This run uses the ASAP7 PDK with modified .lib files. The gates' delay, capacitance and power values were changed, so the results differ from those of the original ASAP7. The other PDK files (.lef, .gds, wire RC) are unchanged.

[config.mk]
export PLATFORM = asap7
export DESIGN_NAME = pc_unit
export DESIGN_NICKNAME = d
export VERILOG_FILES = /design/src/rtl/pc_unit.sv
export SDC_FILE = /design/constraint.sdc
export NUM_CORES = 1
export LEC_CHECK = 0
export ABC_CLOCK_PERIOD_IN_PS = 280
export BUFFER_PORTS_ARGS = -buffer_cell BUFx4_ASAP7_75t_R
export CORE_MARGIN = 1
export CORE_UTILIZATION = 55
export CORNER = TC
export CTS_BUF_LIST = BUFx8_ASAP7_75t_R
export DETAILED_ROUTE_END_ITERATION = 10
export GPL_TIMING_DRIVEN = 0
export PLACE_DENSITY = 0.77
export RECOVER_POWER = 50
export SETUP_SLACK_MARGIN = 10.0
export SLEW_MARGIN = 20
export SYNTH_ARGS = -nofsm -noshare
export SYNTH_HDL_FRONTEND = slang
export SYNTH_SLANG_ARGS = --single-unit
export TC_NLDM_LIB_FILES = /design/modified/asap7sc7p5t_AO_RVT_TT_nldm_211120.lib /design/modified/asap7sc7p5t_INVBUF_RVT_TT_nldm_220122.lib /design/modified/asap7sc7p5t_OA_RVT_TT_nldm_211120.lib /design/modified/asap7sc7p5t_SIMPLE_RVT_TT_nldm_211120.lib /design/modified/asap7sc7p5t_SEQ_RVT_TT_nldm_220123.lib
export TNS_END_PERCENT = 5
[constraint.sdc]
# times in ps, capacitances in fF
create_clock -name clk -period 280 [get_ports clk]
set_input_delay 28 -clock clk [delete_from_list [all_inputs] [get_ports clk]]
set_output_delay 28 -clock clk [all_outputs]
set_load 1 [all_outputs]
[src/rtl/pc_unit.sv]
// -----------------------------------------------------------------------------
// pc_unit
//   Program counter for the fetch stage. It supports increment, absolute jump,
//   signed relative branch, call/return through a small LIFO return stack,
//   and a RUN / HALT / FAULT state machine. All outputs come from registers.
//
// Ports
//   clk      : system clock; all state changes on the rising edge
//   reset    : synchronous active-high reset; overrides every other input
//   ld       : advance enable; PC actions happen only with ld=1 in RUN
//   jmp      : absolute jump to jmp_addr
//   jmp_addr : jump / call target
//   br       : relative branch by br_off
//   br_off   : two's-complement branch offset (OFF_W bits)
//   call     : push result+1, then go to jmp_addr
//   ret      : pop the return address into result
//   halt_req : enter HALT (beats any ld action in the same cycle)
//   resume   : leave HALT (ignored while halt_req is also high)
//   result   : current PC
//   sp       : number of occupied return-stack entries
//   halted   : high in HALT
//   fault    : high in FAULT (stack overflow or underflow; sticky until reset)
// -----------------------------------------------------------------------------
module pc_unit #(
    parameter int                 ADDR_W      = 4,
    parameter int                 OFF_W       = 4,
    parameter int                 STACK_DEPTH = 4,
    parameter logic [ADDR_W-1:0]  RESET_ADDR  = '0
) (
    input  logic                              clk,
    input  logic                              reset,
    input  logic                              ld,
    input  logic                              jmp,
    input  logic [ADDR_W-1:0]                 jmp_addr,
    input  logic                              br,
    input  logic [OFF_W-1:0]                  br_off,
    input  logic                              call,
    input  logic                              ret,
    input  logic                              halt_req,
    input  logic                              resume,
    output logic [ADDR_W-1:0]                 result,
    output logic [$clog2(STACK_DEPTH+1)-1:0]  sp,
    output logic                              halted,
    output logic                              fault
);

    localparam int SP_W  = $clog2(STACK_DEPTH + 1);
    localparam int IDX_W = (STACK_DEPTH > 1) ? $clog2(STACK_DEPTH) : 1;

    typedef enum logic [1:0] {
        ST_RUN   = 2'd0,
        ST_HALT  = 2'd1,
        ST_FAULT = 2'd2
    } state_t;

    state_t              r_state;
    logic [ADDR_W-1:0]   r_pc;
    logic [SP_W-1:0]     r_sp;
    logic [ADDR_W-1:0]   r_stack [STACK_DEPTH];

    logic                w_act;
    logic                w_stack_empty;
    logic                w_stack_full;
    logic                w_push;
    logic [IDX_W-1:0]    w_push_idx;
    logic [IDX_W-1:0]    w_pop_idx;
    logic [ADDR_W-1:0]   w_pc_inc;
    logic [ADDR_W-1:0]   w_br_ext;

    // An action is taken only in RUN with ld high and no halt request.
    assign w_act         = (r_state == ST_RUN) && !halt_req && ld;
    assign w_stack_empty = (r_sp == '0);
    assign w_stack_full  = (r_sp == SP_W'(STACK_DEPTH));

    // call only pushes when ret does not outrank it and the stack has room.
    assign w_push     = !reset && w_act && !ret && call && !w_stack_full;
    assign w_push_idx = IDX_W'(r_sp);
    assign w_pop_idx  = IDX_W'(r_sp - SP_W'(1));

    assign w_pc_inc = r_pc + ADDR_W'(1);
    // Size cast of a signed operand sign-extends; also covers OFF_W == ADDR_W.
    assign w_br_ext = ADDR_W'($signed(br_off));

    // Return stack storage: contents are don't-care after reset, so no reset.
    always_ff @(posedge clk) begin
        if (w_push) begin
            r_stack[w_push_idx] <= w_pc_inc;
        end
    end

    always_ff @(posedge clk) begin
        if (reset) begin
            r_state <= ST_RUN;
            r_pc    <= RESET_ADDR;
            r_sp    <= '0;
        end else begin
            case (r_state)
                ST_RUN: begin
                    if (halt_req) begin
                        r_state <= ST_HALT;
                    end else if (ld) begin
                        // Fixed priority: ret > call > jmp > br > increment.
                        if (ret) begin
                            if (w_stack_empty) begin
                                r_state <= ST_FAULT;
                            end else begin
                                r_pc <= r_stack[w_pop_idx];
                                r_sp <= r_sp - SP_W'(1);
                            end
                        end else if (call) begin
                            if (w_stack_full) begin
                                r_state <= ST_FAULT;
                            end else begin
                                r_pc <= jmp_addr;
                                r_sp <= r_sp + SP_W'(1);
                            end
                        end else if (jmp) begin
                            r_pc <= jmp_addr;
                        end else if (br) begin
                            r_pc <= r_pc + w_br_ext;
                        end else begin
                            r_pc <= w_pc_inc;
                        end
                    end
                end
                ST_HALT: begin
                    // A fresh halt request wins over resume.
                    if (resume && !halt_req) begin
                        r_state <= ST_RUN;
                    end
                end
                ST_FAULT: begin
                    r_state <= ST_FAULT;
                end
                default: begin
                    r_state <= ST_FAULT;
                end
            endcase
        end
    end

    assign result = r_pc;
    assign sp     = r_sp;
    assign halted = (r_state == ST_HALT);
    assign fault  = (r_state == ST_FAULT);

endmodule
[asap7_excerpts/config.mk]
# From asap7/config.mk (excerpt)
# The design's config.mk overrides what is set with ?=.
export DONT_USE_CELLS          = *x1p*_ASAP7* *xp*_ASAP7*
export DONT_USE_CELLS          += SDF* ICG*
export IO_PLACER_H             ?= M4
export IO_PLACER_V             ?= M5
export PLACE_DENSITY ?= 0.60
export MIN_ROUTING_LAYER       ?= M2
export MIN_CLK_ROUTING_LAYER   ?= M4
export MAX_ROUTING_LAYER       ?= M7
[asap7_excerpts/tech.lef]
# From asap7/lef/asap7_tech_1x_201209.lef (excerpt)
LAYER M1
  TYPE ROUTING ;
  DIRECTION VERTICAL ;
  PITCH 0.036 ;
  WIDTH 0.018 ;
END M1
LAYER M2
  TYPE ROUTING ;
  DIRECTION HORIZONTAL ;
  WIDTH 0.018 ;
  PITCH 0.045 0.036 ;
END M2
LAYER M3
  TYPE ROUTING ;
  DIRECTION VERTICAL ;
  PITCH 0.036 ;
  WIDTH 0.018 ;
END M3
LAYER M4
  TYPE ROUTING ;
  DIRECTION HORIZONTAL ;
  PITCH 0.048 ;
  WIDTH 0.024 ;
END M4
LAYER M5
  TYPE ROUTING ;
  DIRECTION VERTICAL ;
  PITCH 0.048 ;
  WIDTH 0.024 ;
END M5
LAYER M6
  TYPE ROUTING ;
  DIRECTION HORIZONTAL ;
  PITCH 0.064 ;
  WIDTH 0.032 ;
END M6
LAYER M7
  TYPE ROUTING ;
  DIRECTION VERTICAL ;
  PITCH 0.064 ;
  WIDTH 0.032 ;
  TYPE ROUTING ;
  DIRECTION VERTICAL ;
END M7
# From asap7/lef/asap7sc7p5t_28_R_1x_220121a.lef (excerpt)
SITE asap7sc7p5t
  CLASS CORE ;
  SIZE 0.054 BY 0.270 ;
END asap7sc7p5t
[asap7_excerpts/setRC.tcl]
# From asap7/setRC.tcl (excerpt)
# kohm/um and fF/um, for estimates until the routed wires are extracted.
set_layer_rc -layer M2 -resistance 4.62311E-02 -capacitance 1.84542E-01
set_layer_rc -layer M3 -resistance 3.63251E-02 -capacitance 1.53955E-01
set_layer_rc -layer M4 -resistance 2.03083E-02 -capacitance 1.89434E-01
set_layer_rc -layer M5 -resistance 1.93005E-02 -capacitance 1.71593E-01
set_layer_rc -layer M6 -resistance 1.18619E-02 -capacitance 1.76146E-01
set_layer_rc -layer M7 -resistance 1.25311E-02 -capacitance 1.47030E-01
set_wire_rc -signal -resistance 3.23151E-02 -capacitance 1.73323E-01
set_wire_rc -clock -resistance 5.13971E-02 -capacitance 1.44549E-01
[asap7_excerpts/modified/cells.lib]
/* Modified .lib (not the original ASAP7 values) */
/* An excerpt, not the whole library; the values are the modified ones that the flow read. Cells:
   for some kinds of gate, the type with the most total area after synthesis of run 1. It also
   covers part of the worst setup path after layout of run 1. Some of that path's arcs have their
   delay table, with only the index points near the path's slews and loads. Where several tables fit
   an arc's edges, the slowest sets its delay; tables that set no delay on this path are left out.
   Further tables are examples, with their first few index points only. All files have the units and
   conditions of the first. Everything else is left out. */
/* /design/modified/asap7sc7p5t_AO_RVT_TT_nldm_211120.lib (modified) */
library (asap7sc7p5t_AO_RVT_TT_nldm_211120) {
  delay_model : table_lookup;
  capacitive_load_unit (1,ff);
  leakage_power_unit : "1pW";
  time_unit : "1ps";
  voltage_unit : "1V";
  nom_voltage : 0.7;
  lu_table_template (delay_template_7x7_x1) {
    variable_1 : input_net_transition;
    variable_2 : total_output_net_capacitance;
  }
  cell (AO21x1_ASAP7_75t_R) {
    area : 0.08748;
    leakage_power () {
      value : 107.986;
    }
    pin (Y) {
      direction : output;
      function : "(A1 * A2) + (B)";
      timing () {
        related_pin : "A1";
        timing_sense : positive_unate;
        timing_type : combinational;
        cell_rise (delay_template_7x7_x1) {
          index_1 ("5, 10, 20");
          index_2 ("0.72, 1.44, 2.88");
          values ( \
            "11.7799, 14.092, 18.2934", \
            "12.5627, 14.8737, 19.0711", \
            "14.0005, 16.3139, 20.5199" \
          );
        }
      }
    }
    pin (A1) {
      direction : input;
      capacitance : 0.572706;
    }
    pin (A2) {
      direction : input;
      capacitance : 0.587121;
    }
    pin (B) {
      direction : input;
      capacitance : 0.587859;
    }
  }
}
/* /design/modified/asap7sc7p5t_INVBUF_RVT_TT_nldm_220122.lib (modified) */
library (asap7sc7p5t_INVBUF_RVT_TT_nldm_211120) {
  lu_table_template (delay_template_7x7_x1) {
    variable_1 : input_net_transition;
    variable_2 : total_output_net_capacitance;
  }
  cell (BUFx2_ASAP7_75t_R) {
    area : 0.0729;
    pin (Y) {
      direction : output;
      function : "A";
      timing () {
        related_pin : "A";
        timing_sense : positive_unate;
        timing_type : combinational;
        cell_fall (delay_template_7x7_x1) {
          index_1 ("5, 10, 20");
          index_2 ("2.88, 5.76, 11.52");
          values ( \
            "23.6695, 29.4586, 40.1046", \
            "25.5472, 31.3369, 41.9835", \
            "29.501, 35.2171, 45.9758" \
          );
        }
      }
    }
    pin (A) {
      direction : input;
      capacitance : 0.443452;
    }
  }
  cell (BUFx6f_ASAP7_75t_R) {
    area : 0.1458;
    leakage_power () {
      value : 319.232;
    }
    pin (Y) {
      direction : output;
      function : "A";
    }
    pin (A) {
      direction : input;
      capacitance : 0.998382;
    }
  }
  cell (INVx1_ASAP7_75t_R) {
    area : 0.04374;
    leakage_power () {
      value : 78.7846;
    }
    pin (Y) {
      direction : output;
      function : "!A";
      timing () {
        related_pin : "A";
        timing_sense : negative_unate;
        timing_type : combinational;
        cell_rise (delay_template_7x7_x1) {
          index_1 ("5, 10");
          index_2 ("0.72, 1.44");
          values ( \
            "4.3515, 6.19999", \
            "5.4806, 7.31802" \
          );
        }
      }
    }
    pin (A) {
      direction : input;
      capacitance : 0.458747;
    }
  }
}
/* /design/modified/asap7sc7p5t_OA_RVT_TT_nldm_211120.lib (modified) */
library (asap7sc7p5t_OA_RVT_TT_nldm_211120) {
  lu_table_template (delay_template_7x7_x1) {
    variable_1 : input_net_transition;
    variable_2 : total_output_net_capacitance;
  }
  power_lut_template (power_template_7x7_x1) {
    variable_1 : input_transition_time;
    variable_2 : total_output_net_capacitance;
  }
  cell (OA21x2_ASAP7_75t_R) {
    area : 0.10206;
    leakage_power () {
      value : 208.052;
    }
    pin (Y) {
      direction : output;
      function : "(A1 * B) + (A2 * B)";
      timing () {
        related_pin : "B";
        timing_sense : positive_unate;
        timing_type : combinational;
        when : "(A1 * !A2)";
        cell_rise (delay_template_7x7_x1) {
          index_1 ("10, 20");
          index_2 ("1.44, 2.88, 5.76");
          values ( \
            "16.0605, 18.6337, 23.1088", \
            "17.6627, 20.2317, 24.6987" \
          );
        }
      }
      internal_power () {
        related_pin : "B";
        when : "(!A1 * A2)";
        rise_power (power_template_7x7_x1) {
          index_1 ("5, 10, 20");
          index_2 ("1.44, 2.88");
          values ( \
            "0.193944, 0.203316", \
            "0.189809, 0.198899", \
            "0.185137, 0.189345" \
          );
        }
      }
    }
    pin (A1) {
      direction : input;
      capacitance : 0.54359;
    }
    pin (A2) {
      direction : input;
      capacitance : 0.573193;
    }
    pin (B) {
      direction : input;
      capacitance : 0.561201;
    }
  }
}
/* /design/modified/asap7sc7p5t_SIMPLE_RVT_TT_nldm_211120.lib (modified) */
library (asap7sc7p5t_SIMPLE_RVT_TT_nldm_211120) {
  lu_table_template (delay_template_7x7_x1) {
    variable_1 : input_net_transition;
    variable_2 : total_output_net_capacitance;
  }
  power_lut_template (power_template_7x7_x1) {
    variable_1 : input_transition_time;
    variable_2 : total_output_net_capacitance;
  }
  cell (AND2x2_ASAP7_75t_R) {
    area : 0.08748;
    leakage_power () {
      value : 175.25;
    }
    pin (Y) {
      direction : output;
      function : "(A * B)";
      timing () {
        related_pin : "A";
        timing_sense : positive_unate;
        timing_type : combinational;
        cell_rise (delay_template_7x7_x1) {
          index_1 ("5, 10, 20");
          index_2 ("1.44, 2.88, 5.76");
          values ( \
            "19.6216, 23.2398, 29.5261", \
            "20.8447, 24.452, 30.7625", \
            "23.1758, 26.7769, 33.0713" \
          );
        }
      }
    }
    pin (A) {
      direction : input;
      capacitance : 0.507492;
    }
    pin (B) {
      direction : input;
      capacitance : 0.552638;
    }
  }
  cell (FAx1_ASAP7_75t_R) {
    area : 0.20412;
    leakage_power () {
      value : 224.92;
    }
    pin (CON) {
      direction : output;
      function : "(!A * !B) + (!A * !CI) + (!B * !CI)";
      timing () {
        related_pin : "A";
        timing_sense : negative_unate;
        timing_type : combinational;
        cell_rise (delay_template_7x7_x1) {
          index_1 ("5, 10");
          index_2 ("0.72, 1.44");
          values ( \
            "12.4348, 16.0824", \
            "13.4705, 17.153" \
          );
        }
      }
    }
    pin (SN) {
      direction : output;
      function : "(A * B * !CI) + (A * !B * CI) + (!A * B * CI) + (!A * !B * !CI)";
    }
    pin (A) {
      direction : input;
      capacitance : 1.55292;
    }
    pin (B) {
      direction : input;
      capacitance : 1.6972;
    }
    pin (CI) {
      direction : input;
      capacitance : 1.27029;
    }
  }
  cell (NAND2x1_ASAP7_75t_R) {
    area : 0.08748;
    leakage_power () {
      value : 94.8849;
    }
    pin (Y) {
      direction : output;
      function : "(!A) + (!B)";
      timing () {
        related_pin : "B";
        timing_sense : negative_unate;
        timing_type : combinational;
        cell_rise (delay_template_7x7_x1) {
          index_1 ("20, 40, 80");
          index_2 ("0.72, 1.44, 2.88, 5.76");
          values ( \
            "11.7114, 14.7663, 19.9333, 30.0524", \
            "15.6428, 19.8108, 26.2999, 36.7983", \
            "21.2544, 27.0129, 35.8037, 49.1766" \
          );
        }
      }
      internal_power () {
        related_pin : "B";
        rise_power (power_template_7x7_x1) {
          index_1 ("5, 10");
          index_2 ("0.72, 1.44");
          values ( \
            "0.358706, 0.372975", \
            "0.344594, 0.355774" \
          );
        }
      }
    }
    pin (A) {
      direction : input;
      capacitance : 0.970379;
    }
    pin (B) {
      direction : input;
      capacitance : 0.970524;
    }
  }
  cell (NOR2x1_ASAP7_75t_R) {
    area : 0.08748;
    leakage_power () {
      value : 84.5247;
    }
    pin (Y) {
      direction : output;
      function : "(!A * !B)";
      timing () {
        related_pin : "B";
        timing_sense : negative_unate;
        timing_type : combinational;
        cell_fall (delay_template_7x7_x1) {
          index_1 ("40, 80, 160");
          index_2 ("0.72, 1.44, 2.88");
          values ( \
            "10.8476, 13.8978, 18.6051", \
            "14.3338, 18.432, 24.9241", \
            "19.1524, 24.7445, 33.5771" \
          );
        }
      }
    }
    pin (A) {
      direction : input;
      capacitance : 0.89121;
    }
    pin (B) {
      direction : input;
      capacitance : 0.90529;
    }
  }
  cell (OR3x1_ASAP7_75t_R) {
    area : 0.08748;
    leakage_power () {
      value : 119.532;
    }
    pin (Y) {
      direction : output;
      function : "(A) + (B) + (C)";
    }
    pin (A) {
      direction : input;
      capacitance : 0.609254;
    }
    pin (B) {
      direction : input;
      capacitance : 0.569654;
    }
    pin (C) {
      direction : input;
      capacitance : 0.569948;
    }
  }
  cell (OR5x1_ASAP7_75t_R) {
    area : 0.11664;
    pin (Y) {
      direction : output;
      function : "(A) + (B) + (C) + (D) + (E)";
      timing () {
        related_pin : "D";
        timing_sense : positive_unate;
        timing_type : combinational;
        cell_fall (delay_template_7x7_x1) {
          index_1 ("10, 20");
          index_2 ("0.72, 1.44, 2.88");
          values ( \
            "30.7034, 33.7476, 38.6077", \
            "32.0574, 35.0896, 39.9665" \
          );
        }
      }
    }
    pin (A) {
      direction : input;
      capacitance : 0.532161;
    }
    pin (B) {
      direction : input;
      capacitance : 0.483757;
    }
    pin (C) {
      direction : input;
      capacitance : 0.482046;
    }
    pin (D) {
      direction : input;
      capacitance : 0.482695;
    }
    pin (E) {
      direction : input;
      capacitance : 0.521122;
    }
  }
  cell (XNOR2x1_ASAP7_75t_R) {
    area : 0.17496;
    leakage_power () {
      value : 171.938;
    }
    pin (Y) {
      direction : output;
      function : "(A * B) + (!A * !B)";
      timing () {
        related_pin : "A";
        timing_sense : positive_unate;
        timing_type : combinational;
        when : "B";
        cell_rise (delay_template_7x7_x1) {
          index_1 ("5, 10, 20");
          index_2 ("0.72, 1.44");
          values ( \
            "17.9167, 19.9365", \
            "19.251, 21.182", \
            "22.1608, 24.082" \
          );
        }
      }
    }
    pin (A) {
      direction : input;
      capacitance : 1.3828;
    }
    pin (B) {
      direction : input;
      capacitance : 1.37988;
    }
  }
}
/* /design/modified/asap7sc7p5t_SEQ_RVT_TT_nldm_220123.lib (modified) */
library (asap7sc7p5t_SEQ_RVT_TT_nldm_220123) {
  lu_table_template (delay_template_7x7) {
    variable_1 : input_net_transition;
    variable_2 : total_output_net_capacitance;
  }
  power_lut_template (passive_power_template_7x1) {
    variable_1 : input_transition_time;
  }
  cell (DFFHQNx1_ASAP7_75t_R) {
    area : 0.2916;
    leakage_power () {
      value : 245.819;
    }
    pin (QN) {
      direction : output;
      function : "IQN";
      timing () {
        related_pin : "CLK";
        timing_sense : non_unate;
        timing_type : rising_edge;
        cell_fall (delay_template_7x7) {
          index_1 ("10, 20, 40");
          index_2 ("0.72, 1.44");
          values ( \
            "40.5364, 45.0352", \
            "43.3498, 47.8499", \
            "48.1981, 52.6913" \
          );
        }
      }
    }
    pin (CLK) {
      direction : input;
      capacitance : 0.337063;
      internal_power () {
        when : "(!D * !QN)";
        fall_power (passive_power_template_7x1) {
          index_1 ("5, 10, 20");
          values ( \
            "1.02717, 1.02102, 1.01047" \
          );
        }
      }
    }
    pin (D) {
      direction : input;
      capacitance : 0.396764;
    }
    ff (IQN,IQNN) {
      clocked_on : "CLK";
      next_state : "!D";
    }
  }
}
# results with the modified .lib
* Word level (Yosys, flattened, before mapping)
Memory sizes are Yosys's and may differ from the RTL's.
Index checks and enable logic that the tools add are counted.
** Cells by class
- Add/sub/neg operators :: 4
- Equal/unequal tests :: 11
- Muxes and demuxes :: 20
- Bitwise gates (word level) :: 1
- Reductions and logical operators :: 17
** Operators by type and width (count)
- two-way mux 4 bit :: 6
- two-way mux 2 bit :: 7
- two-way mux 3 bit :: 4
- inequality test 4 bit, second input constant :: 3
- AND reduction 5 bit :: 2
- logical AND 1 bit :: 7
- inequality test 3 bit, second input constant :: 2
- AND reduction 6 bit :: 1
- adder 4 x 1 -> 4 bit, second input constant :: 1
- adder 4 bit :: 1
- zero test 1 bit :: 4
- inequality test 2 bit, second input constant :: 2
- one-hot mux 2 bit (2 select lines) :: 1
- adder 3 x 1 -> 3 bit, second input constant :: 1
- == test 3 bit, second input constant :: 1
- zero test 3 bit :: 1
- subtractor 3 x 1 -> 3 bit, second input constant :: 1
- == test 2 x 1 -> 1 bit, second input constant :: 1
- == test 2 bit, second input constant :: 1
- zero test 2 bit :: 1
- two-way mux 1 bit :: 2
- inequality test 2 x 1 -> 1 bit, second input constant :: 1
- nonzero test 2 bit :: 1
- NOT 1 bit :: 1
** Word-level totals
- Register bits after elaboration :: 9
- Memory bits (writable) :: 16
- Input bits :: 17
- Output and inout port bits :: 9
- Word-level logic and storage cells :: 57
- Memories kept :: 1
** Memory list
- r_stack :: words 4, width 4, read ports 1, clocked after memory_dff 0, wr ports 1, RTL line 59 : logic [ADDR_W-1:0] r_stack [STACK_DEPTH];

* Longest topological paths before layout
Gate-level depths: netlist of run 1.
- Word-level depth :: 9
- Depth in mapped cells :: 9
- Mapped depth without buffers :: 8

* Worst setup path after synthesis of run 1
No wires, ideal clock.
- Path kind :: register to register
- From :: reg r_pc[0] (netlist: result[0])
- To :: reg r_pc[2] (netlist: result[2])
- Library setup time :: 13.9 ps
- Arrival time :: 208.2 ps
- Required time :: 266.1 ps
- Path slack :: 57.9 ps
- Cell stages (with the launch flop) :: 10
- Path buffers :: 1
- Clock period less this slack :: 222.1 ps
- Cells stage by stage :: DFFHQNx1 BUFx6f INVx1 NAND2x1 FAx1 XNOR2x2 OA21x2 XNOR2x2 AO21x1 AO32x1
** Between the ends
- Longest elaborated chain between the ends :: 5
- Elaborated cells on any way between the ends :: 6
- Those cells by class :: add/sub: 2; mux: 4
** RTL lines
- start, declared :: RTL line 57 : logic [ADDR_W-1:0] r_pc;
- start signal, assigned :: RTL line 107 : r_pc <= r_stack[w_pop_idx];
- start signal, assigned :: RTL line 114 : r_pc <= jmp_addr;
- start signal, assigned :: RTL line 118 : r_pc <= jmp_addr;
- adder 4 x 1 -> 4 bit or adder 4 bit (tied branches) :: RTL line 80, 120
- two-way mux 4 bit * :: RTL line 119 : end else if (br) begin
- two-way mux 4 bit * :: RTL line 117 : end else if (jmp) begin
- two-way mux 4 bit * :: RTL line 110 : end else if (call) begin
- two-way mux 4 bit * :: RTL line 103 : if (ret) begin
Mark *: on every way between the ends. The rest lies on a longest branch, timed or not.
A chain may end at the register's enable or synchronous reset.

* Worst setup path after layout of run 1
- From :: reg r_sp[1] (netlist: sp[1])
- To :: mem r_stack[2][1]
** Between the ends
- Longest elaborated chain between the ends :: 5
** RTL lines
- start, declared :: RTL line 58 : logic [SP_W-1:0] r_sp;
- start signal, assigned :: RTL line 108 : r_sp <= r_sp - SP_W'(1);
- start signal, assigned :: RTL line 115 : r_sp <= r_sp + SP_W'(1);
- == test 3 bit :: RTL line 73 : assign w_stack_full = (r_sp == SP_W'(STACK_DEPTH));
- zero test 1 bit :: RTL line 76 : assign w_push = !reset && w_act && !ret && call && !w_stack_full;
- logical AND 1 bit :: RTL line 76
- two-way mux 1 bit :: RTL line 86 : if (w_push) begin
- two-way mux 1 bit (not written as such) :: RTL line 87 : r_stack[w_push_idx] <= w_pc_inc;
- end, declared :: RTL line 59
Several ways; a longest one is shown, not always the timed one.

* The excerpt's cells in the synthesized netlist of run 1
** Cells by type
- DFFHQNx1 :: count 25, area of all instances 7.290 um^2
- NAND2x1 :: count 26, area of all instances 2.274 um^2
- OA21x2 :: count 21, area of all instances 2.143 um^2
- BUFx6f :: count 7, area of all instances 1.021 um^2
- INVx1 :: count 23, area of all instances 1.006 um^2
- OR3x1 :: count 11, area of all instances 0.962 um^2
- AO21x1 :: count 8, area of all instances 0.700 um^2
- AND2x2 :: count 6, area of all instances 0.525 um^2
- XNOR2x1 :: count 3, area of all instances 0.525 um^2
- OR5x1 :: count 3, area of all instances 0.350 um^2
- NOR2x1 :: count 3, area of all instances 0.262 um^2
- FAx1 :: count 1, area of all instances 0.204 um^2
- BUFx2 :: count 2, area of all instances 0.146 um^2
- other types (22) :: count 53, area of all instances 6.605 um^2
- total :: count 192, area of all instances 24.013 um^2

* Cell delays on the worst setup path of the routed design of run 1
Loads are pin plus wire capacitance. Wire resistance can move a delay away from a plain table lookup.
** Start of the path
- Path kind :: register to register
- Clock arrival at the launching flip-flop :: 49.7 ps
** Arcs
- DFFHQNx1 :: timing arc CLK to QN, transitions rise to fall, wire delay to the input 0.0 ps, input transition 18.2 ps, output load 1.10 fF, cell delay 45.2 ps
- BUFx2 :: timing arc A to Y, transitions fall to fall, wire delay to the input 0.1 ps, input transition 18.8 ps, output load 10.05 fF, cell delay 42.0 ps
- NAND2x1 :: timing arc B to Y, transitions fall to rise, wire delay to the input 0.7 ps, input transition 45.0 ps, output load 4.89 fF, cell delay 34.6 ps
- NOR2x1 :: timing arc B to Y, transitions rise to fall, wire delay to the input 0.9 ps, input transition 47.6 ps, output load 1.82 fF, cell delay 16.0 ps
- OR5x1 :: timing arc D to Y, transitions fall to fall, wire delay to the input 0.2 ps, input transition 17.3 ps, output load 0.58 fF, cell delay 31.1 ps
- BUFx2 :: timing arc A to Y, transitions fall to fall, wire delay to the input 0.0 ps, input transition 9.9 ps, output load 7.19 fF, cell delay 33.6 ps
- NAND2x1 :: timing arc B to Y, transitions fall to rise, wire delay to the input 0.8 ps, input transition 33.0 ps, output load 0.93 fF, cell delay 15.4 ps
- OA21x2 :: timing arc B to Y, transitions rise to rise, wire delay to the input 0.1 ps, input transition 16.1 ps, output load 0.62 fF, cell delay 15.6 ps
** End of the path
- Arrival time :: 286.0 ps
- Required time :: 321.9 ps
- Path slack :: 35.9 ps

# results with the modified .lib
==> summary.txt, run 1 <==
Power and ir drop
  • Lkg Pwr: 27.81 nW
  • Max VDD drop: 0.002915 V
  • Clock Power Share: 20.3%
  • Reg power frac: 57.4%
  • P_sw: 0.00006858 W
  • Sw frac: 17.35%
  • Int Pwr: 0.0003265 W
  • Pwr dens: 13960 mW/mm²
  • Combinational share of power: 22.3%

Global route
  • Largest net degree at the start of global routing: 17
  • First-pass GRT wire length: 755 µm
  • Global route overflow: 0
  • Total GRT Usage: 7.781%
  • Vias in the first global route: 1735

Synth
  • Adder-cell share of the synthesized area: 0.8500%
  • XOR/XNOR Fraction of Synth Area: 6.315%
  • Synthesized net count: 210
  • Post-synthesis sequential area ratio: 30.36%
  • Cells after Synth: 192
  • Syn Std Cell Area: 24.01 µm²
  • Compound-Gate Fraction of Synth Area: 25.74%
  • Synth Warn #: 1
  • Synth Flop Type: DFFHQNx1
  • Mean Syn Cell Area: 0.1251 µm²
  • Distinct cell type count after synthesis: 35
  • Fraction of registers with async set/reset: 0%
  • Largest family of logic cells by synthesized area: simple AND/OR/NAND/NOR gates
  • FF+latch count, synth: 25
  • Simple-Gate Fraction of Synth Area: 26.29%

Worst setup path
  • Reg-to-Reg Start: sp[1]$_SDFFE_PP0P_
  • Critical Path End Type: register
  • Crit start category: register
  • Worst Path Arrival: 286 ps
  • Setup crit end: r_stack[2][1]$_DFFE_PP_
  • CP max stage delay: 45 ps
  • CP required: 322 ps
  • Crit path max fanout: 10
  • Worst Setup Path Type: reg2reg
  • Worst path slowest cell: DFFHQNx1
  • Critical path origin: sp[1]$_SDFFE_PP0P_
  • R2r endpoint: r_stack[2][1]$_DFFE_PP_
  • FF-to-FF setup slack: 36 ps
  • Worst path cell trace: BUFx2 -> NAND2x1 -> NOR2x1 -> OR5x1 -> BUFx2 -> NAND2x1 -> OA21x2
  • R2r worst-path depth: 7

Clocking
  • Clock-pin slew on the worst setup and hold paths: 18 ps
  • PostCTS Resize Cnt: 0
  • TritonCTS buffer count: 3
  • Root Driver: BUFx8
  • CTS Hold Buffers Added: 1
  • Clk sink count: 25
  • H-tree Lvls: 1
  • Clock Tree Buf Depth: 2
  • Worst skew pair latency: 50 ps
  • CTS tree: done
  • Post-CTS Setup Inserts: 0

Route
  • DR vias: 1780
  • Drt pass-1 iters: 4
  • Wire length on M3: 234 µm
  • Wire length on M4: 33 µm
  • DR vias/cell: 6.593
  • WL/cell: 1.704 µm
  • Detailed-route wire length: 460 µm
  • M2 WL: 174 µm
  • Drt initial violations: 25
  • # DRC: 0
  • DRT antenna net count: 0

Timing
  • Final min period: 244.1 ps
  • Final setup viols: 0
  • F_max: 4.097 GHz
  • Clock Skew: 2.132 ps
  • Post-Route Setup TNS: 0 ps
  • Final-report hold violation count: 0
  • Max-slew violations: 0
  • RSZ-0062 raised after global routing: false
  • Slew @ Worst Pin: 56.02 ps
  • Final WS setup: 35.90 ps
  • Final Cycle Share: 87.18%
  • Worst slew margin relative to its limit: 82.49%

Die
  • IO Count: 26
  • Cell row count: 24
  • Core footprint: 42.34 µm²
  • Initial core utilization: 56.71%
  • Die ar.: 74.08 µm²
  • Die height: 8.607 µm
  • Die Wd: 8.607 µm

Layout
  • Commonest cells after routing, fill and taps aside: 27 x NAND2x1, 25 x BUFx4, 25 x DFFHQNx1
  • Area grow syn2layout: 17.85%
  • Post-Layout Cell Count: 270
  • Commonest non-fill, non-tap cell in the layout: NAND2x1
  • Final #Nets: 241
  • Final Core Density: 66.84%
  • Share of layout cells above drive strength 1: 41.89%
  • Ant. Diodes: 0

Hold path
  • Hold_sp: halt_req
  • Hold crit path type: in2reg

Outcome
  • Status: finished, final reports clean

Placement
  • Routability cong.: 0.5117
  • HPWL Detailed: 363.9 µm
  • Pre-CTS setup slack: 49.39 ps
  • Port bufs: 25
  • Cell total after placement: 265

Flow run
  • # Max-Cap Violations: 0
per-layer routing:
layer | share of wire (%) | GRT usage, % | vias to the layer above
M7 | 0 | 0 | -
M6 | 0 | 0 | 0
M5 | 3.9 | 2.874 | 0
M4 | 7.2 | 2.249 | 20
M3 | 51 | 15.86 | 82
M2 | 38 | 16.59 | 967
M1 | - | - | 711
worst min-delay path by stage:
stage / to / slack, ps / cells past startpoint
after global routing: r_state[1]$_SDFFE_PP0P_ / 7 / 3
after global placement: r_state[1]$_SDFFE_PP0P_ / 48 / 1
after floorplan: r_state[1]$_SDFFE_PP0P_ / 22 / 1
final: r_state[1]$_SDFFE_PP0P_ / 6 / 3
after CTS: r_state[1]$_SDFFE_PP0P_ / 6 / 3
after detailed placement: r_state[1]$_SDFFE_PP0P_ / 48 / 2
critical path, delay by kind of cell (launching register included):
kind,cells,cell delay (ps)
buffers and inverters,2,76
flip-flops,1,45
AND/OR/NAND/NOR,4,97
AO/OA/AOI/OAI,1,16
metrics by stage:
step	hold WS [ps]	instance area, µm²	power (W)
final	6.199	28.30	0.0003951
after global routing	6.805	28.30	0.0004020
after CTS	5.920	28.66	0.0003973
after detailed placement	48.04	27.96	0.0003226
after global placement	47.94	27.96	0.0003212
after floorplan	22.20	24.01	0.0003026
Yosys cell counts, drive strengths merged (4+ instances only):
master  number  area [µm²]
NAND2       27       2.420
DFFHQN      25       7.290
BUF         12       1.429
OA211       10       1.166
AND3         4      0.3499
XNOR2        6       1.006
AO21         8      0.6998
INV         24       1.079
AND4         5      0.5103
AND2         8      0.8165
OR3         11      0.9623
AOI21        5      0.5832
OA21        21       2.143
final cells by class:
type                       count  area [µm²]
clock inverter                 1      0.1021
multi-input combinational    131       14.16
buffer                        12       1.123
clock buffer                   3      0.5249
fill                         232       14.04
tap                           48       1.400
timing repair buffer          26       2.624
sequential                    25       7.290
inverter                      24       1.079
logic make-up (layout without fill, tap and decap cells):
| group | count (synthesis) | count (layout) |
|---|---|---|
| fa+ha+maj | 1 | 1 |
| simple gates | 67 | 67 |
| buf+inv | 36 | 66 |
| xor+xnor | 9 | 9 |
| compound gates | 54 | 54 |
| flops | 25 | 25 |
registers in the layout, summed over array words and instances, names as in the netlist:
signal and flops:
r_state 2, r_stack 16, result 4, sp 3
power groups by stage:
stage                logic, W  registers, W  clock network (W)
finish              0.0000883      0.000227          0.0000802
global placement    0.0000878      0.000233                  0
CTS                 0.0000895      0.000227          0.0000809
floorplan           0.0000699      0.000233                  0
global route        0.0000915      0.000227          0.0000835
detailed placement  0.0000890      0.000234                  0
No activity file was read; power rests on OpenSTA's default activity.
==> inputs of run 2 (changes only) <==
Settings changed: MAX_ROUTING_LAYER from default to M5.
# results with the modified .lib
==> summary.txt, run 2 (synthesis results as in run 1) <==
Power and ir drop
  • Sw frac: 17.33%
  • Pwr dens: 13920 mW/mm²
  • Reg power frac: 57.4%
  • Max VDD drop: 0.002917 V
  • P_sw: 0.00006847 W
  • Combinational share of power: 22.3%
  • Lkg Pwr: 28.03 nW
  • Int Pwr: 0.0003265 W
  • Clock Power Share: 20.3%

Timing
  • Slew @ Worst Pin: 57.19 ps
  • Final Cycle Share: 86.75%
  • Final setup viols: 0
  • Worst slew margin relative to its limit: 82.13%
  • F_max: 4.117 GHz
  • RSZ-0062 raised after global routing: false
  • Final min period: 242.9 ps
  • Clock Skew: 2.685 ps
  • Post-Route Setup TNS: 0 ps
  • Min Hold Slack: 6.150 ps
  • Max-slew violations: 0
  • Final-report hold violation count: 0

Layout
  • Share of layout cells above drive strength 1: 41.89%
  • Multi-input gate area: 14.16 µm²
  • # fillers: 233
  • Ant. Diodes: 0
  • Final #Nets: 241
  • Commonest cells after routing, fill and taps aside: 27 x NAND2x1, 25 x BUFx4, 25 x DFFHQNx1
  • Area grow syn2layout: 18.16%
  • FF/Latch Area: 7.290 µm²
  • Commonest non-fill, non-tap cell in the layout: NAND2x1
  • Most flop-heavy register: r_stack
  • Post-Layout Cell Count: 270
  • Final instance area: 28.37 µm²
  • Max reg flops: 16

Worst setup path
  • Reg-to-Reg Start: sp[1]$_SDFFE_PP0P_
  • CP required: 320 ps
  • Worst Setup Path Type: reg2reg
  • Critical path origin: sp[1]$_SDFFE_PP0P_
  • Worst Path Arrival: 283 ps
  • Critical Path End Type: register
  • Crit path max fanout: 10
  • Crit start category: register

Clocking
  • Worst skew pair latency: 50 ps
  • Clk sink count: 25
  • Root Driver: BUFx8
  • CTS tree: done
  • TritonCTS buffer count: 3
  • H-tree Lvls: 1
  • Post-CTS Setup Inserts: 0
  • Clock-pin slew on the worst setup and hold paths: 18 ps
  • Clock Tree Buf Depth: 2

Flow run
  • # Max-Cap Violations: 0

Route
  • WL/cell: 1.704 µm
  • Detailed-route wire length: 460 µm
  • DRT antenna net count: 0
  • # DRC: 0
  • Drt initial violations: 21
  • DR vias/cell: 6.652
  • Drt pass-1 iters: 3
  • DR vias: 1796

Global route
  • Global route overflow: 0
  • Vias in the first global route: 1723
  • First-pass GRT wire length: 759 µm
  • Total GRT Usage: 10.15%
  • Largest net degree at the start of global routing: 17

Die
  • Core footprint: 42.34 µm²
  • Cell row count: 24
  • IO Count: 26
  • Die height: 8.607 µm
  • Die ar.: 74.08 µm²
  • Initial core utilization: 56.71%
  • Die Wd: 8.607 µm

Placement
  • Routability cong.: 0.5705
  • Placed inst area: 27.96 µm²
  • Cell total after placement: 265
  • HPWL Detailed: 363.9 µm
  • Port bufs: 25

Hold path
  • Hold_sp: halt_req
  • Hold crit path type: in2reg

Outcome
  • Status: finished, final reports clean
==> run 2: cell types whose count changed in the layout (fill, tap and decap cells not counted) <==
cell    previous run  this run
BUFx2              8         7
BUFx6f             3         4
==> run 2: repair_timing <==
| action | 4_1_cts | 5_1_grt |
|---|---|---|
| endpoints found under the hold margin | 1 | 0 |
| hold buffers | 1 | 0 |
| gates resized for setup | 0 | 0 |
==> run 2: final timing paths <==
check / slack (ps) / depth (start not counted) / endpoint
setup reg to reg: 37 / 7 / r_stack[3][3]$_DFFE_PP_
hold reg to reg: 50 / 1 / r_state[1]$_SDFFE_PP0P_
hold / removal: 6 / 3 / r_state[1]$_SDFFE_PP0P_
setup / recovery: 37 / 7 / r_stack[3][3]$_DFFE_PP_
==> run 2: critical path, stage by stage (launching register included) <==
cell,delay [ps]
DFFHQNx1,45
BUFx2,42
NAND2x1,35
NOR2x1,16
OR5x1,31
BUFx2,33
NAND2x1,14
OA21x2,15
==> run 2: power by group through the flow <==
stage | logic (W) | registers [W] | clock network (W)
3_5_place_dp | 0.0000890 | 0.000234 | 0
5_1_grt | 0.0000916 | 0.000227 | 0.0000839
2_1_floorplan | 0.0000699 | 0.000233 | 0
3_3_place_gp | 0.0000878 | 0.000233 | 0
4_1_cts | 0.0000895 | 0.000227 | 0.0000809
6_report | 0.0000882 | 0.000227 | 0.0000803
==> run 2: metrics by stage <==
stage / utilization, % / setup slack (ps) / total power [W]
2_1_floorplan: - / 57.86 / 0.0003026
3_3_place_gp: 66.05 / 48.98 / 0.0003212
3_5_place_dp: 66.05 / 49.35 / 0.0003226
4_1_cts: 67.70 / 49.29 / 0.0003973
5_1_grt: 67.01 / 27.97 / 0.0004023
6_report: 67.01 / 37.11 / 0.0003950
==> run 2: routing by layer <==
| layer | track usage, % | routed length, µm |
|---|---|---|
| M3 | 15.99 | 233 |
| M2 | 17.38 | 185 |
| M4 | 1.646 | 25 |
| M6 | - | 0 |
| M5 | 2.644 | 16 |
| M7 | - | 0 |
==> run 2: layout make-up <==
class,instances,area share [%]
buffer,12,4.214
clock buffer,3,1.850
clock inverter,1,0.3597
inverter,24,3.803
multi-input combinational,131,49.90
sequential,25,25.69
tap,48,4.933
timing repair buffer,26,9.250
==> inputs of run 3 (changes only) <==
Settings changed: RECOVER_POWER 50 to 100.
# results with the modified .lib
==> summary.txt, run 3 (synthesis results as in run 1) <==
Outcome
  • Status: finished, final reports clean

Timing
  • Final-report hold violation count: 0
  • Final Cycle Share: 87.97%
  • Final WS setup: 33.68 ps
  • Clock Skew: 2.320 ps
  • Worst slew margin relative to its limit: 82.42%
  • Slew @ Worst Pin: 56.25 ps
  • Max-slew violations: 0
  • Post-Route Setup TNS: 0 ps
  • RSZ-0062 raised after global routing: false
  • Min Hold Slack: 6.224 ps
  • Final min period: 246.3 ps
  • Final setup viols: 0
  • F_max: 4.060 GHz

Route
  • Detailed-route wire length: 458 µm
  • WL/cell: 1.696 µm
  • # DRC: 0
  • DR vias: 1797
  • Drt initial violations: 24
  • M2 WL: 182 µm
  • Drt pass-1 iters: 3
  • DR vias/cell: 6.656
  • DRT antenna net count: 0
  • Wire length on M3: 229 µm
  • Wire length on M4: 30 µm

Flow run
  • # Max-Cap Violations: 0

Clocking
  • Post-CTS Setup Inserts: 0
  • H-tree Lvls: 1
  • Root Driver: BUFx8
  • Clock-pin slew on the worst setup and hold paths: 19 ps
  • Worst skew pair latency: 50 ps
  • Clock Tree Buf Depth: 2
  • CTS tree: done
  • Clk sink count: 25
  • TritonCTS buffer count: 3

Die
  • IO Count: 26
  • Die height: 8.607 µm
  • Core footprint: 42.34 µm²
  • Cell row count: 24
  • Initial core utilization: 56.71%
  • Die Wd: 8.607 µm
  • Die ar.: 74.08 µm²

Worst setup path
  • Worst Path Arrival: 287 ps
  • Critical Path End Type: register
  • Crit start category: register
  • Critical path origin: sp[1]$_SDFFE_PP0P_
  • CP required: 321 ps
  • Worst Setup Path Type: reg2reg
  • R2r worst-path depth: 7
  • Crit path max fanout: 10
  • Reg-to-Reg Start: sp[1]$_SDFFE_PP0P_
  • R2r endpoint: r_stack[1][3]$_DFFE_PP_
  • FF-to-FF setup slack: 34 ps

Power and ir drop
  • Lkg Pwr: 27.35 nW
  • Pwr dens: 14010 mW/mm²
  • Max VDD drop: 0.002914 V
  • Overall Power: 0.0003942 W

Placement
  • HPWL Detailed: 363.9 µm
  • Routability cong.: 0.5705
  • Cell total after placement: 265
  • Port bufs: 25
  • Pre-CTS setup slack: 49.35 ps

Global route
  • Global route overflow: 0
  • Total GRT Usage: 10.15%
  • Largest net degree at the start of global routing: 17
  • Vias in the first global route: 1723
  • First-pass GRT wire length: 759 µm

Layout
  • Commonest cells after routing, fill and taps aside: 27 x NAND2x1, 25 x BUFx4, 25 x DFFHQNx1
  • Final #Nets: 241
  • Max reg flops: 16
  • Share of layout cells above drive strength 1: 41.89%
  • Most flop-heavy register: r_stack
  • Area grow syn2layout: 17.18%
  • Commonest non-fill, non-tap cell in the layout: NAND2x1
  • Ant. Diodes: 0
  • Post-Layout Cell Count: 270

Hold path
  • Hold Crit Depth: 3
  • Hold_sp: halt_req
  • Worst Hold Path EP: r_state[1]$_SDFFE_PP0P_
  • Hold crit path type: in2reg
run 3: report_power, final:
group / internal, W / switching (W)
clock network: 0.0000507 / 0.0000294
registers: 0.000219 / 0.00000795
logic: 0.0000567 / 0.0000309
run 3: area by class of cell:
type	count	area [µm²]
tap	48	1.400
sequential	25	7.290
timing repair buffer	26	2.624
inverter	24	1.079
clock inverter	1	0.1021
clock buffer	3	0.5249
fill	236	14.20
multi-input combinational	131	14.16
buffer	12	0.9623
run 3: worst max path at each step:
stage / end / slack, ps / cells past startpoint
after floorplan: result[2]$_SDFFE_PP0P_ / 58 / 9
after global placement: result[2]$_SDFFE_PP0P_ / 49 / 9
after detailed placement: result[2]$_SDFFE_PP0P_ / 49 / 9
after CTS: result[2]$_SDFFE_PP0P_ / 49 / 9
after global routing: r_stack[1][3]$_DFFE_PP_ / 24 / 7
final: r_stack[1][3]$_DFFE_PP_ / 34 / 7
run 3: per-stage QoR:
stage	util (%)	area [µm²]
finish	66.46	28.14
global route	66.46	28.14
CTS	67.70	28.66
detailed placement	66.05	27.96
global placement	66.05	27.96
floorplan	-	24.01
run 3: what timing repair did:
item                      in CTS  in global routing
hold endpoints to repair       1                  0
hold buffers                   1                  0
resized for setup              0                  0
run 3: layer usage:
metal	up-vias	part of all wire [%]	global-route usage (%)
M7	-	0	-
M1	711	-	-
M5	0	3.5	2.644
M4	24	6.6	1.646
M2	968	40	17.38
M6	0	0	-
M3	94	50	15.99
run 3: worst max-delay path, cell delays in order, from the launching register on:
cell and delay, ps:
DFFHQNx1 46, BUFx2 42, NAND2x1 34, NOR2x1 16, OR5x1 31, BUFx2 34, NAND2x1 16, OA21x2 16
